File: src/rtl/wisc_pkg.sv
// wisc_pkg: ALU opcodes, branch condition codes and FSM states shared by the flag/branch logic
package wisc_pkg;
    localparam logic [2:0] OP_ADD    = 3'b000;
    localparam logic [2:0] OP_SUB    = 3'b001;
    localparam logic [2:0] OP_XOR    = 3'b010;
    localparam logic [2:0] OP_RED    = 3'b011;
    localparam logic [2:0] OP_SLL    = 3'b100;
    localparam logic [2:0] OP_SRA    = 3'b101;
    localparam logic [2:0] OP_ROR    = 3'b110;
    localparam logic [2:0] OP_PADDSB = 3'b111;

    typedef enum logic [2:0] {
        CC_NE, CC_EQ, CC_GT, CC_LT, CC_GTE, CC_LTE, CC_OV, CC_UNCOND
    } ccc_t;

    typedef enum logic {IDLE, HOLD} fbu_state_t;

    function automatic logic writes_nv(input logic [2:0] opcode);
        return opcode == OP_ADD || opcode == OP_SUB;
    endfunction
endpackage

File: src/rtl/branch_cond_eval.sv
// branch_cond_eval: combinational condition-code check of {N,V,Z} flags
module branch_cond_eval
    import wisc_pkg::*;
(
    input  logic [2:0] ccc,
    input  logic [2:0] nvz,
    output logic       taken
);
    logic n, v, z;
    assign {n, v, z} = nvz;

    always_comb begin
        taken = 1'b1;
        case (ccc_t'(ccc))
            CC_NE:   taken = !z;
            CC_EQ:   taken = z;
            CC_GT:   taken = !z && !n;
            CC_LT:   taken = n;
            CC_GTE:  taken = z || !n;
            CC_LTE:  taken = n || z;
            CC_OV:   taken = v;
            default: taken = 1'b1;
        endcase
    end
endmodule

File: src/rtl/flag_branch_unit.sv
// flag_branch_unit: N/V/Z flag register plus branch resolution with a flag-hazard stall FSM.
// FLAG_BYPASS_EN: evaluate a colliding branch on merged ALU flags instead of stalling.
module flag_branch_unit
    import wisc_pkg::*;
#(
    parameter int PC_W = 16
) (
    input  logic            clk,
    input  logic            rst_n,
    input  logic            alu_valid,
    input  logic [2:0]      alu_opcode,
    input  logic [2:0]      alu_nvz,
    input  logic            br_valid,
    input  logic [2:0]      br_ccc,
    input  logic [PC_W-1:0] br_target,
    input  logic [PC_W-1:0] br_pc_plus2,
    input  logic            flush,
    output logic            br_ready,
    output logic            stall,
    output logic            br_done,
    output logic            br_taken,
    output logic [PC_W-1:0] br_next_pc,
    output logic [2:0]      nvz_q
);
    fbu_state_t state, state_nx;
    logic       collide, taken;
    logic [2:0] nvz_merged, nvz_eval;

    // Non-arithmetic ops only own Z; N and V carry over from the register
    assign nvz_merged = writes_nv(alu_opcode) ? alu_nvz : {nvz_q[2:1], alu_nvz[0]};

`ifdef FLAG_BYPASS_EN
    assign collide  = 1'b0;
    assign nvz_eval = (state == IDLE && alu_valid) ? nvz_merged : nvz_q;
`else
    assign collide  = alu_valid;
    assign nvz_eval = nvz_q;
`endif

    always_comb begin
        stall    = state == IDLE && br_valid && !flush && collide;
        br_ready = !flush && (state == HOLD || (br_valid && !collide));
        state_nx = stall ? HOLD : IDLE;
    end

    branch_cond_eval u_eval (
        .ccc   (br_ccc),
        .nvz   (nvz_eval),
        .taken (taken)
    );

    always_ff @(posedge clk) begin
        if (!rst_n) begin
            state      <= IDLE;
            nvz_q      <= 3'b000;
            br_done    <= 1'b0;
            br_taken   <= 1'b0;
            br_next_pc <= '0;
        end else begin
            state   <= state_nx;
            br_done <= br_ready;
            if (alu_valid)
                nvz_q <= nvz_merged;
            if (br_ready) begin
                br_taken   <= taken;
                br_next_pc <= taken ? br_target : br_pc_plus2;
            end
        end
    end
endmodule
File: config.mk
export PLATFORM = ihp-sg13g2
export DESIGN_NAME = flag_branch_unit
export DESIGN_NICKNAME = d
export VERILOG_FILES = /design/src/rtl/wisc_pkg.sv /design/src/rtl/branch_cond_eval.sv /design/src/rtl/flag_branch_unit.sv
export SDC_FILE = /design/constraint.sdc
export NUM_CORES = 1
export LEC_CHECK = 0
export BUFFER_PORTS_ARGS = -buffer_cell sg13g2_buf_2
export CAP_MARGIN = 30
export CELL_PAD_IN_SITES_DETAIL_PLACEMENT = 1
export CELL_PAD_IN_SITES_GLOBAL_PLACEMENT = 2
export CORE_MARGIN = 24
export CORE_UTILIZATION = 25
export CTS_BUF_LIST = sg13g2_buf_2 sg13g2_buf_4 sg13g2_buf_8
export DETAILED_ROUTE_END_ITERATION = 10
export PLACE_DENSITY_LB_ADDON = 0.05
export SYNTH_ARGS = -nofsm -noshare
export SYNTH_HDL_FRONTEND = slang
export SYNTH_HIERARCHICAL = 1
export SYNTH_SLANG_ARGS = --single-unit
File: constraint.sdc
create_clock -name clk -period 3.6 [get_ports clk]
set_input_delay 0.72 -clock clk [delete_from_list [all_inputs] [get_ports clk]]
set_output_delay 0.72 -clock clk [all_outputs]
set_load 0.005 [all_outputs]
Word level (Yosys, flattened, before mapping). Index checks and enable logic that the tools add are counted.

Logic and storage cells: 34. Output and inout port bits: 23. Bits of input ports: 46. Flip-flop bits (word level): 22.

Bitwise operators: 1. Reduce and logical (&&, ||, !) cells: 17. Eq/ne operators: 7. Multiplexer cells: 3.

Operators by type and width (number): 16-bit 2-to-1 mux (1); 3-bit == test (second input constant) (3); 1-bit one-hot mux with 7 select lines (1); 3-bit by 1-bit == test with 1-bit output (second input constant) (2); 3-bit by 2-bit == test with 1-bit output (second input constant) (2); 1-bit logical AND (6); 3-bit logical NOT (2); 1-bit logical NOT (4); 1-bit logical OR (4); 2-bit AND reduction (1); 1-bit 2-to-1 mux (1); 1-bit inverter (1).

Logic depth before layout (Yosys ltp). Gate-level depths: netlist (run 1).

Word-level depth: 5. Depth in mapped cells: 8.

By module. The synthesis (run 1) kept the hierarchy.

Modules (own cells, without submodules): flag_branch_unit (times used 1, cells an instance 136, area an instance 2269.8 µm², sequential area each 1077.8 µm²); branch_cond_eval (times used 1, cells an instance 13, area an instance 132.5 µm², sequential area each 0.0 µm²).

Worst setup path before layout (run 1). Ideal clock, no wire load.

Path type: input -> output. From: in br_valid. To: out br_ready. Path slack: 1751 ps. Required time: 2880 ps. Arrival: 1129 ps. Cell stages on the path: 5. Path through: nor2b_1 o21ai_1 buf_8 buf_16 inv_1.

Longest elaborated chain between the ends: 3.

RTL lines: start: declaration (line flag_branch_unit.sv:13) `input logic br_valid,`; 1-bit logical AND (line flag_branch_unit.sv:42) `br_ready = !flush && (state == HOLD || (br_valid && !collide));`; 1-bit logical OR (line flag_branch_unit.sv:42); 1-bit logical AND (line flag_branch_unit.sv:42); end: declaration (line flag_branch_unit.sv:18) `output logic br_ready,`.

Every way passes these cells.

Final worst setup path (run 1).
From: in br_ccc[1]. To: reg br_next_pc[5].

Longest elaborated chain between the ends: 3.

RTL lines: start: declaration (line flag_branch_unit.sv:14) `input logic [2:0] br_ccc,`; 3-bit == test, or another cell as far along (line branch_cond_eval.sv:14) `case (ccc_t'(ccc))`; 1-bit one-hot mux with 7 select lines (*) (line branch_cond_eval.sv:14); net taken (line flag_branch_unit.sv:26) `logic collide, taken;`; 16-bit 2-to-1 mux (*) (line flag_branch_unit.sv:66) `br_next_pc <= taken ? br_target : br_pc_plus2;`; end signal: assignment (line flag_branch_unit.sv:66); end: declaration (line flag_branch_unit.sv:22) `output logic [PC_W-1:0] br_next_pc,`.

The timed path passes the listed nets; every way through them passes the cells marked *. A chain may end at the register's enable or synchronous reset.

==> results of run 1 <==
sequential cells by signal, summed over array words and instances, names as in the netlist:
| register | count |
|---|---|
| state | 1 |
| br_done | 1 |
| nvz_q | 3 |
| br_next_pc | 16 |
| br_taken | 1 |
cell type report:
type	count	area, µm²	share of cell area, %
multi-input combinational	111	1160	36.3
sequential	22	1080	33.7
timing repair buffer	77	680	21.3
tie	22	160	5.00
clock buffer	5	72.6	2.27
inverter	6	34.5	1.08
clock inverter	2	10.9	0.341
stage by stage:
stage | std cells | cell area [µm²] | power (mW) | utilization [%]
after CTS | 245 | 3200 | 0.548 | 34.5
after floorplan | 170 | 2550 | 0.398 | -
final | 245 | 3200 | 0.539 | 34.5
after global placement | 238 | 3110 | 0.430 | 33.6
after global routing | 245 | 3200 | 0.572 | 34.5
after detailed placement | 238 | 3110 | 0.434 | 33.6
logic make-up after synthesis:
| group | count (synthesis) | synth area share (%) |
|---|---|---|
| buffers and inverters | 15 | 6.57 |
| flip-flops | 22 | 44.9 |
| multiplexers | 19 | 15.0 |
| AO/OA/AOI/OAI | 24 | 9.06 |
| AND/OR/NAND/NOR | 68 | 24.2 |
| other | 1 | 0.302 |
placed cells by master, fill, tap and decap left out, drive strengths merged:
cell type / count
buf: 82
dfrbpq: 22
tiehi: 22
nand2: 21
a21oi: 20
and2: 19
mux2: 19
nand2b: 18
inv: 8
o21ai: 4
nor3: 3
nor2b: 2
nor2: 2
nand3: 2
nor4: 1
report_power, final:
part / internal [mW] / switching [mW] / total [mW]
Clock: 0.0530 / 0.0582 / 0.111
Sequential: 0.343 / 0.00358 / 0.347
Combinational: 0.0437 / 0.0375 / 0.0812
worst min-delay path by stage:
stage / to / slack, ns
CTS: nvz_q[1] / 0.35
floorplan: nvz_q[1] / 0.30
finish: state / 0.34
global route: state / 0.38
global placement: nvz_q[1] / 0.33
detailed placement: nvz_q[1] / 0.34
worst min-delay path, cell delays in order, from the launching register on:
cell and delay, ns:
dfrbpq_1 0.19, nor4_1 0.05, and2_1 0.07
routing by layer:
layer | share of wire [%] | GRT usage, %
Metal2 | 57 | 11.9
Metal3 | 42 | 6.93
Metal4 | 0.10 | 0
Metal5 | 0 | 0
==> impl_metrics.json, run 1 <==
{
  "start_kind": "input pin",
  "core_um2": 9250,
  "setup_viol": 0,
  "synthCells": 149,
  "cp_max_fo": 8,
  "fin_tns_setup_ns": 0,
  "synth_ff_type": "dfrbpq_1",
  "ir_worst_vdd_v": 0.00130,
  "cp-endpoint": "br_next_pc[5]",
  "path_buf_inv": 3,
  "holdWs_ns": 0.343,
  "wl_metal3_um": 2850,
  "netlist_area_um2": 2400,
  "layout.nets": 291,
  "clock_sinks": 22,
  "maxCapViolCount": 0,
  "portBuffers": 67,
  "yosysSeqAreaShare_pct": 44.9,
  "synth_top_area_cell": "dfrbpq_1",
  "wl_per_cell_um": 27.4,
  "num_vias": 1216,
  "rr_worst_depth": 9,
  "hp-class": "flop to flop",
  "fin_worst_skew_ns": 0.00324,
  "holdCritStartpoint": "state",
  "outcome": "finished clean",
  "drt_iter0_drc": 40,
  "ant_nets": 0,
  "ys_seq_elements": 22,
  "slowest_delay_ns": 0.30,
  "hold_buffers": 0,
  "drt_pass1_iterations": 4,
  "cts_tree": "done",
  "critPathKind": "input pin to flop",
  "layout_setup_ws_ns": 1.59,
  "cts-root-buf": "buf_4",
  "period_needed_ns": 2.01,
  "cp-startpoint": "br_ccc[1]",
  "crit_family": "simple AND/OR/NAND/NOR gates",
  "max_freq_mhz": 498,
  "cts.reportedPaths.clkPinSlew_ns": 0.05,
  "synth_most_common_cell": "dfrbpq_1",
  "crit_arrival_ns": 2.09,
  "antenna_cells": 0,
  "worstSkewPairLatency_ns": 0.19,
  "rows": 25,
  "crit_slowest_cell": "nor3_1",
  "routed_wirelength_um": 6720,
  "end_kind": "flop",
  "grt_max_degree": 9,
  "htreeDepth": 2,
  "netlist.area_leader.share_pct": 44.9,
  "max_slew_margin_pct": 86.7,
  "fin_crit_sh_pct": 55.7,
  "worst-path-stages": 10,
  "pwr_density_cell_nw_per_um2": 169,
  "dr_wl_metal4_um": 7,
  "layout-drive-gt1-share_pct": 33.9,
  "grt_pass1_vias": 1432,
  "drv_slew": 0,
  "required_ns": 3.68,
  "fanout_violations": 0,
  "ys_types": 21,
  "vias_per_cell": 4.96,
  "cts_resized": 0,
  "yosys-top-cells-count": "dfrbpq_1 (22), a21oi_1 (20), nand2_1 (20), and2_1 (19), nand2b_1 (18)",
  "worst_pin_slew_ns": 0.334,
  "dp_slack_ns": 1.34,
  "wl_metal2_um": 3860,
  "rsz0062_at_grt": "false",
  "cts_setup_buffers": 0,
  "timing.rr.end": "br_next_pc[5]",
  "die_h_um": 146,
  "cts_buffer_depth": 2,
  "numCtsBuffers": 5,
  "area_growth_pct": 33.0,
  "taps": 0,
  "hold_viol_final": 0,
  "grt.total_usage_pct": 4.57,
  "place.gp.congestion": 0.548,
  "grt_pass1_wl_um": 10600,
  "antenna_found_initial": 0,
  "dieArea_um2": 21300,
  "start_util_pct": 26.0,
  "nFillCells": 688,
  "yosysWarnings": 4,
  "timing.reg2reg.setup_slack_ns": 1.93,
  "synth.area.top_cells": "dfrbpq_1 (45%), a21oi_1 (7.6%), mux2_1 (7.6%), mux2_2 (7.5%), and2_1 (7.2%)",
  "overflow": 0,
  "drcViolationCount": 0,
  "hpwl_um": 5650,
  "r2r_start": "nvz_q[2]",
  "power_leakage_nw": 372,
  "die_w_um": 146,
  "worstHoldPathCells": 2,
  "worstPathCellList": "buf_2 > nor2b_1 > o21ai_1 > a21oi_1 > nor3_1 > buf_1 > buf_1 > nand2b_1 > a21oi_1 > mux2_2",
  "syn_avg_cell_area_um2": 16.1,
  "num_io_pins": 69
}
(Power assumes the default switching activity.)
==> inputs of run 2 (changes only) <==
clock period = 1.7 ns   (was 3.6 ns; I/O delays follow)
==> run 2 against run 1 <==
  * Via count down 1.7%
  * Total power up 110%
  * Highest routed layer unchanged
  * Final area up 0.85%
  * Register-to-register slack worse by 1.7 ns
  * Largest cell class unchanged
  * Final cell count up 1.2%
  * Worst hold slack worse by 0.021 ns
  * Sequential power up 110%
  * Critical endpoint is now br_next_pc[3]
  * Setup slack worse by 1.3 ns
==> impl_metrics.json, run 2 (synthesis results as in run 1) <==
{
  "outcome": "finished clean",
  "routed_wirelength_um": 6490,
  "nFillCells": 709,
  "num_io_pins": 69,
  "pwr_density_cell_nw_per_um2": 354,
  "worst_pin_slew_ns": 0.304,
  "cts_setup_buffers": 0,
  "hp-class": "input pin to flop",
  "grt_max_degree": 9,
  "cts_buffer_depth": 2,
  "clock_sinks": 22,
  "cp_max_fo": 8,
  "final-instance-count-excl-fill": 248,
  "place.gp.congestion": 0.547,
  "start_util_pct": 26.0,
  "final_common_cell": "buf_2",
  "dieArea_um2": 21300,
  "fanout_violations": 0,
  "max_freq_mhz": 689,
  "cts-root-buf": "buf_4",
  "taps": 0,
  "fin_crit_sh_pct": 85.4,
  "antenna_found_initial": 0,
  "core_um2": 9250,
  "max_slew_margin_pct": 87.9,
  "die_w_um": 146,
  "cts.reportedPaths.clkPinSlew_ns": 0.04,
  "layout.nets": 294,
  "end_kind": "flop",
  "final_core_utilization_pct": 34.8,
  "num_vias": 1195,
  "hpwl_um": 5570,
  "fin_worst_skew_ns": 0.00177,
  "grt.total_usage_pct": 4.41,
  "layout-drive-gt1-share_pct": 34.7,
  "overflow": 0,
  "worstSkewPairLatency_ns": 0.19,
  "largest_reg_flops": 16,
  "hold_buffers": 0,
  "rsz0062_at_grt": "false",
  "numCtsBuffers": 5,
  "vias_per_cell": 4.82,
  "drt_pass1_iterations": 4,
  "portBuffers": 67,
  "wl_per_cell_um": 26.2,
  "crit_arrival_ns": 1.53,
  "power_leakage_nw": 366,
  "ir_worst_vdd_v": 0.00178,
  "grt_pass1_vias": 1422,
  "required_ns": 1.78,
  "reg_top3": "br_next_pc: 16 flops, nvz_q: 3 flops",
  "drv_slew": 0,
  "antenna_cells": 0,
  "die_h_um": 146,
  "hold_viol_final": 0,
  "maxCapViolCount": 0,
  "dpl.cell_count": 241,
  "critPathKind": "flop to flop",
  "ant_nets": 0,
  "start_kind": "flop",
  "period_needed_ns": 1.45,
  "cts_resized": 0,
  "setup_viol": 0,
  "rows": 25,
  "area_growth_pct": 34.1,
  "grt_pass1_wl_um": 10200,
  "cts_tree": "done",
  "htreeDepth": 2,
  "fin_tns_setup_ns": 0,
  "drt_iter0_drc": 38,
  "final_cell_mix": "buf_2 (70), dfrbpq_1 (22), tiehi (22)",
  "regMostFlops": "br_next_pc",
  "drcViolationCount": 0
}
## run 2: cell types whose count changed in the layout (fill, tap and decap cells not counted)
cell	change
buf_2	+3
## run 2: report_power, final
group | switching [mW] | internal, mW | total (mW)
registers | 0.00759 | 0.727 | 0.734
clock network | 0.122 | 0.112 | 0.234
logic | 0.0779 | 0.0956 | 0.174
## run 2: worst max-delay path, stage by stage (launching register included)
cell      delay, ns
dfrbpq_1       0.25
nand2_2        0.08
mux2_1         0.14
a21oi_1        0.07
nor3_1         0.18
buf_2          0.16
buf_1          0.15
nand2b_1       0.10
a21oi_1        0.07
mux2_2         0.14
## run 2: layer usage
| layer | wire (µm) | global-route usage [%] |
|---|---|---|
| Metal2 | 3720 | 11.1 |
| Metal3 | 2770 | 6.98 |
| Metal4 | 5 | 0 |
| Metal5 | 0 | 0 |
## run 2: area by class of cell
class	count	area [µm²]	area share [%]
clock inverter	2	10.9	0.338
clock buffer	5	72.6	2.25
sequential	22	1080	33.4
inverter	6	34.5	1.07
multi-input combinational	111	1160	36.0
timing repair buffer	80	708	22.0
tie	22	160	4.95
## run 2: per-stage QoR
step / cell area [µm²] / hold WS, ns / setup WS, ns / power [mW]
2_1_floorplan: 2550 / 0.304 / 0.366 / 0.844
3_3_place_gp: 3140 / 0.326 / 0.122 / 0.915
3_5_place_dp: 3140 / 0.332 / 0.0483 / 0.921
4_1_cts: 3220 / 0.314 / 0.187 / 1.16
5_1_grt: 3220 / 0.319 / 0.0255 / 1.21
6_report: 3220 / 0.322 / 0.249 / 1.14
## run 2: final timing paths
path               from  slack, ns       endpoint  depth (start not counted)
max            nvz_q[2]       0.25  br_next_pc[3]                          9
min          alu_nvz[0]       0.32       nvz_q[0]                          3
max reg2reg    nvz_q[2]       0.25  br_next_pc[3]                          9
min reg2reg    nvz_q[1]       0.34       nvz_q[1]                          2
==> inputs of run 3 (changes only) <==
CORE_ASPECT_RATIO = 1.1   (was default)
==> run 3 against run 2 <==
  * Register-to-register slack is essentially flat
  * Total power rose by 0.25%
  * Setup slack better by 0.0069 ns
  * Clock skew about the same
  * Die area hardly changed
  * Fmax is 0.48% higher
  * Wire length is 0.22% higher
  * First-iteration DRC count up 32%
  * Final cell count fell by 0.40%
  * Global-route usage is 0.13 points lower
  * Worst hold slack got worse by 0.0027 ns
  * Critical path type unchanged
  * Largest power group unchanged
==> impl_metrics.json, run 3 (synthesis results as in run 1) <==
{
  "drcViolationCount": 0,
  "place.gp.congestion": 0.525,
  "regMostFlops": "br_next_pc",
  "vias_per_cell": 4.85,
  "cts_tree": "done",
  "largest_reg_flops": 16,
  "crit_slowest_cell": "dfrbpq_1",
  "antenna_found_initial": 0,
  "period_needed_ns": 1.44,
  "hp-class": "input pin to flop",
  "max_freq_mhz": 692,
  "combPwrFrac_pct": 15.1,
  "die_h_um": 151,
  "hold_viol_final": 0,
  "crit_arrival_ns": 1.53,
  "p_seq_share_pct": 64.1,
  "grt_pass1_vias": 1372,
  "dieArea_um2": 21300,
  "dpl.cell_count": 240,
  "worst_pin_slew_ns": 0.230,
  "num_io_pins": 69,
  "rsz0062_at_grt": "false",
  "critPathKind": "flop to flop",
  "path_buf_inv": 2,
  "overflow": 0,
  "wl_per_cell_um": 26.3,
  "worstSkewPairLatency_ns": 0.19,
  "fanout_violations": 0,
  "maxCapViolCount": 0,
  "grt.total_usage_pct": 4.27,
  "num_vias": 1199,
  "clock_power_share_pct": 20.7,
  "final_common_cell": "buf_2",
  "setup_viol": 0,
  "hpwl_um": 5500,
  "outcome": "finished clean",
  "core_um2": 9150,
  "htreeDepth": 2,
  "slowest_delay_ns": 0.25,
  "cts_buffer_depth": 2,
  "worstPathCellList": "nand2_2 > mux2_1 > a21oi_1 > nor3_1 > buf_2 > buf_1 > nand2b_1 > a21oi_1 > mux2_2",
  "pwr_density_cell_nw_per_um2": 356,
  "p_int_mw": 0.934,
  "cpMostUsedCell": "a21oi_1",
  "reg_top3": "br_next_pc: 16 flops, nvz_q: 3 flops",
  "cts.reportedPaths.clkPinSlew_ns": 0.05,
  "layout-drive-gt1-share_pct": 35.2,
  "start_kind": "flop",
  "end_kind": "flop",
  "ir_worst_vdd_v": 0.00200,
  "fin_worst_skew_ns": 0.00172,
  "cp_max_fo": 8,
  "antenna_cells": 0,
  "crit_family": "simple AND/OR/NAND/NOR gates",
  "layout.nets": 293,
  "hold_buffers": 0,
  "die_w_um": 141,
  "swShare_pct": 18.4,
  "final-instance-count-excl-fill": 247,
  "routed_wirelength_um": 6500,
  "grt_pass1_wl_um": 9600,
  "drt_pass1_iterations": 4,
  "fin_crit_sh_pct": 85.0,
  "drt_iter0_drc": 50,
  "portBuffers": 67,
  "p_switching_mw": 0.211,
  "rows": 26,
  "nFillCells": 698,
  "grt_max_degree": 9,
  "start_util_pct": 26.2,
  "power_leakage_nw": 363,
  "numCtsBuffers": 5,
  "drv_slew": 0,
  "final_cell_mix": "buf_2 (71), dfrbpq_1 (22), tiehi (22)",
  "cts-root-buf": "buf_4",
  "area_growth_pct": 33.9,
  "cts_setup_buffers": 0,
  "clock_sinks": 22,
  "taps": 0,
  "required_ns": 1.78,
  "fin_tns_setup_ns": 0,
  "cts_resized": 0,
  "ant_nets": 0,
  "max_slew_margin_pct": 90.8
}
-- run 3: cell types whose count changed in the layout (fill, tap and decap cells not counted) --
| cell | previous run | this run |
|---|---|---|
| buf_1 | 10 | 8 |
| buf_2 | 70 | 71 |
-- run 3: worst register-to-register path: cells and delay by family (launching register included) --
| kind | cells | stage delay [ns] |
|---|---|---|
| flip-flops | 1 | 0.25 |
| buffers and inverters | 2 | 0.32 |
| AND/OR/NAND/NOR | 3 | 0.35 |
| multiplexers | 2 | 0.28 |
| AO/OA/AOI/OAI | 2 | 0.14 |
-- run 3: power by group through the flow --
stage	Combinational, mW	Sequential, mW	Clock [mW]
after floorplan	0.101	0.743	0
after global placement	0.171	0.743	0
after detailed placement	0.177	0.744	0
after CTS	0.178	0.734	0.248
after global routing	0.196	0.735	0.271
final	0.173	0.734	0.237
-- run 3: layout make-up --
cell class	instances	area [µm²]	area share, %
clock buffer	5	72.6	2.26
clock inverter	2	10.9	0.338
inverter	6	34.5	1.07
multi-input combinational	111	1160	36.0
sequential	22	1080	33.5
tie	22	160	4.96
timing repair buffer	79	702	21.8
-- run 3: per-stage QoR --
| step | util [%] | worst slack (ns) | hold WS, ns | instance area (µm²) | power, mW |
|---|---|---|---|---|---|
| after floorplan | - | 0.366 | 0.304 | 2550 | 0.844 |
| after global placement | 34.2 | 0.103 | 0.326 | 3130 | 0.914 |
| after detailed placement | 34.2 | 0.0916 | 0.322 | 3130 | 0.921 |
| after CTS | 35.2 | 0.223 | 0.313 | 3220 | 1.16 |
| after global routing | 35.2 | 0.103 | 0.316 | 3220 | 1.20 |
| final | 35.2 | 0.256 | 0.319 | 3220 | 1.14 |
-- run 3: path summary, 6_finish.rpt --
kind | cells after the start | startpoint | endpoint | slack (ns)
worst max-delay path | 9 | nvz_q[2] | br_next_pc[7] | 0.26
worst min-delay path | 3 | alu_nvz[0] | nvz_q[0] | 0.32
worst max register to register | 9 | nvz_q[2] | br_next_pc[7] | 0.26
worst min register to register | 2 | nvz_q[1] | nvz_q[1] | 0.33
-- run 3: layer usage --
| layer | global-route usage, % | vias up | wire length, µm |
|---|---|---|---|
| Metal5 | 0 | - | 0 |
| Metal4 | 0 | 0 | 19 |
| Metal3 | 6.82 | 4 | 2830 |
| Metal2 | 10.8 | 518 | 3650 |
| Metal1 | - | 677 | - |
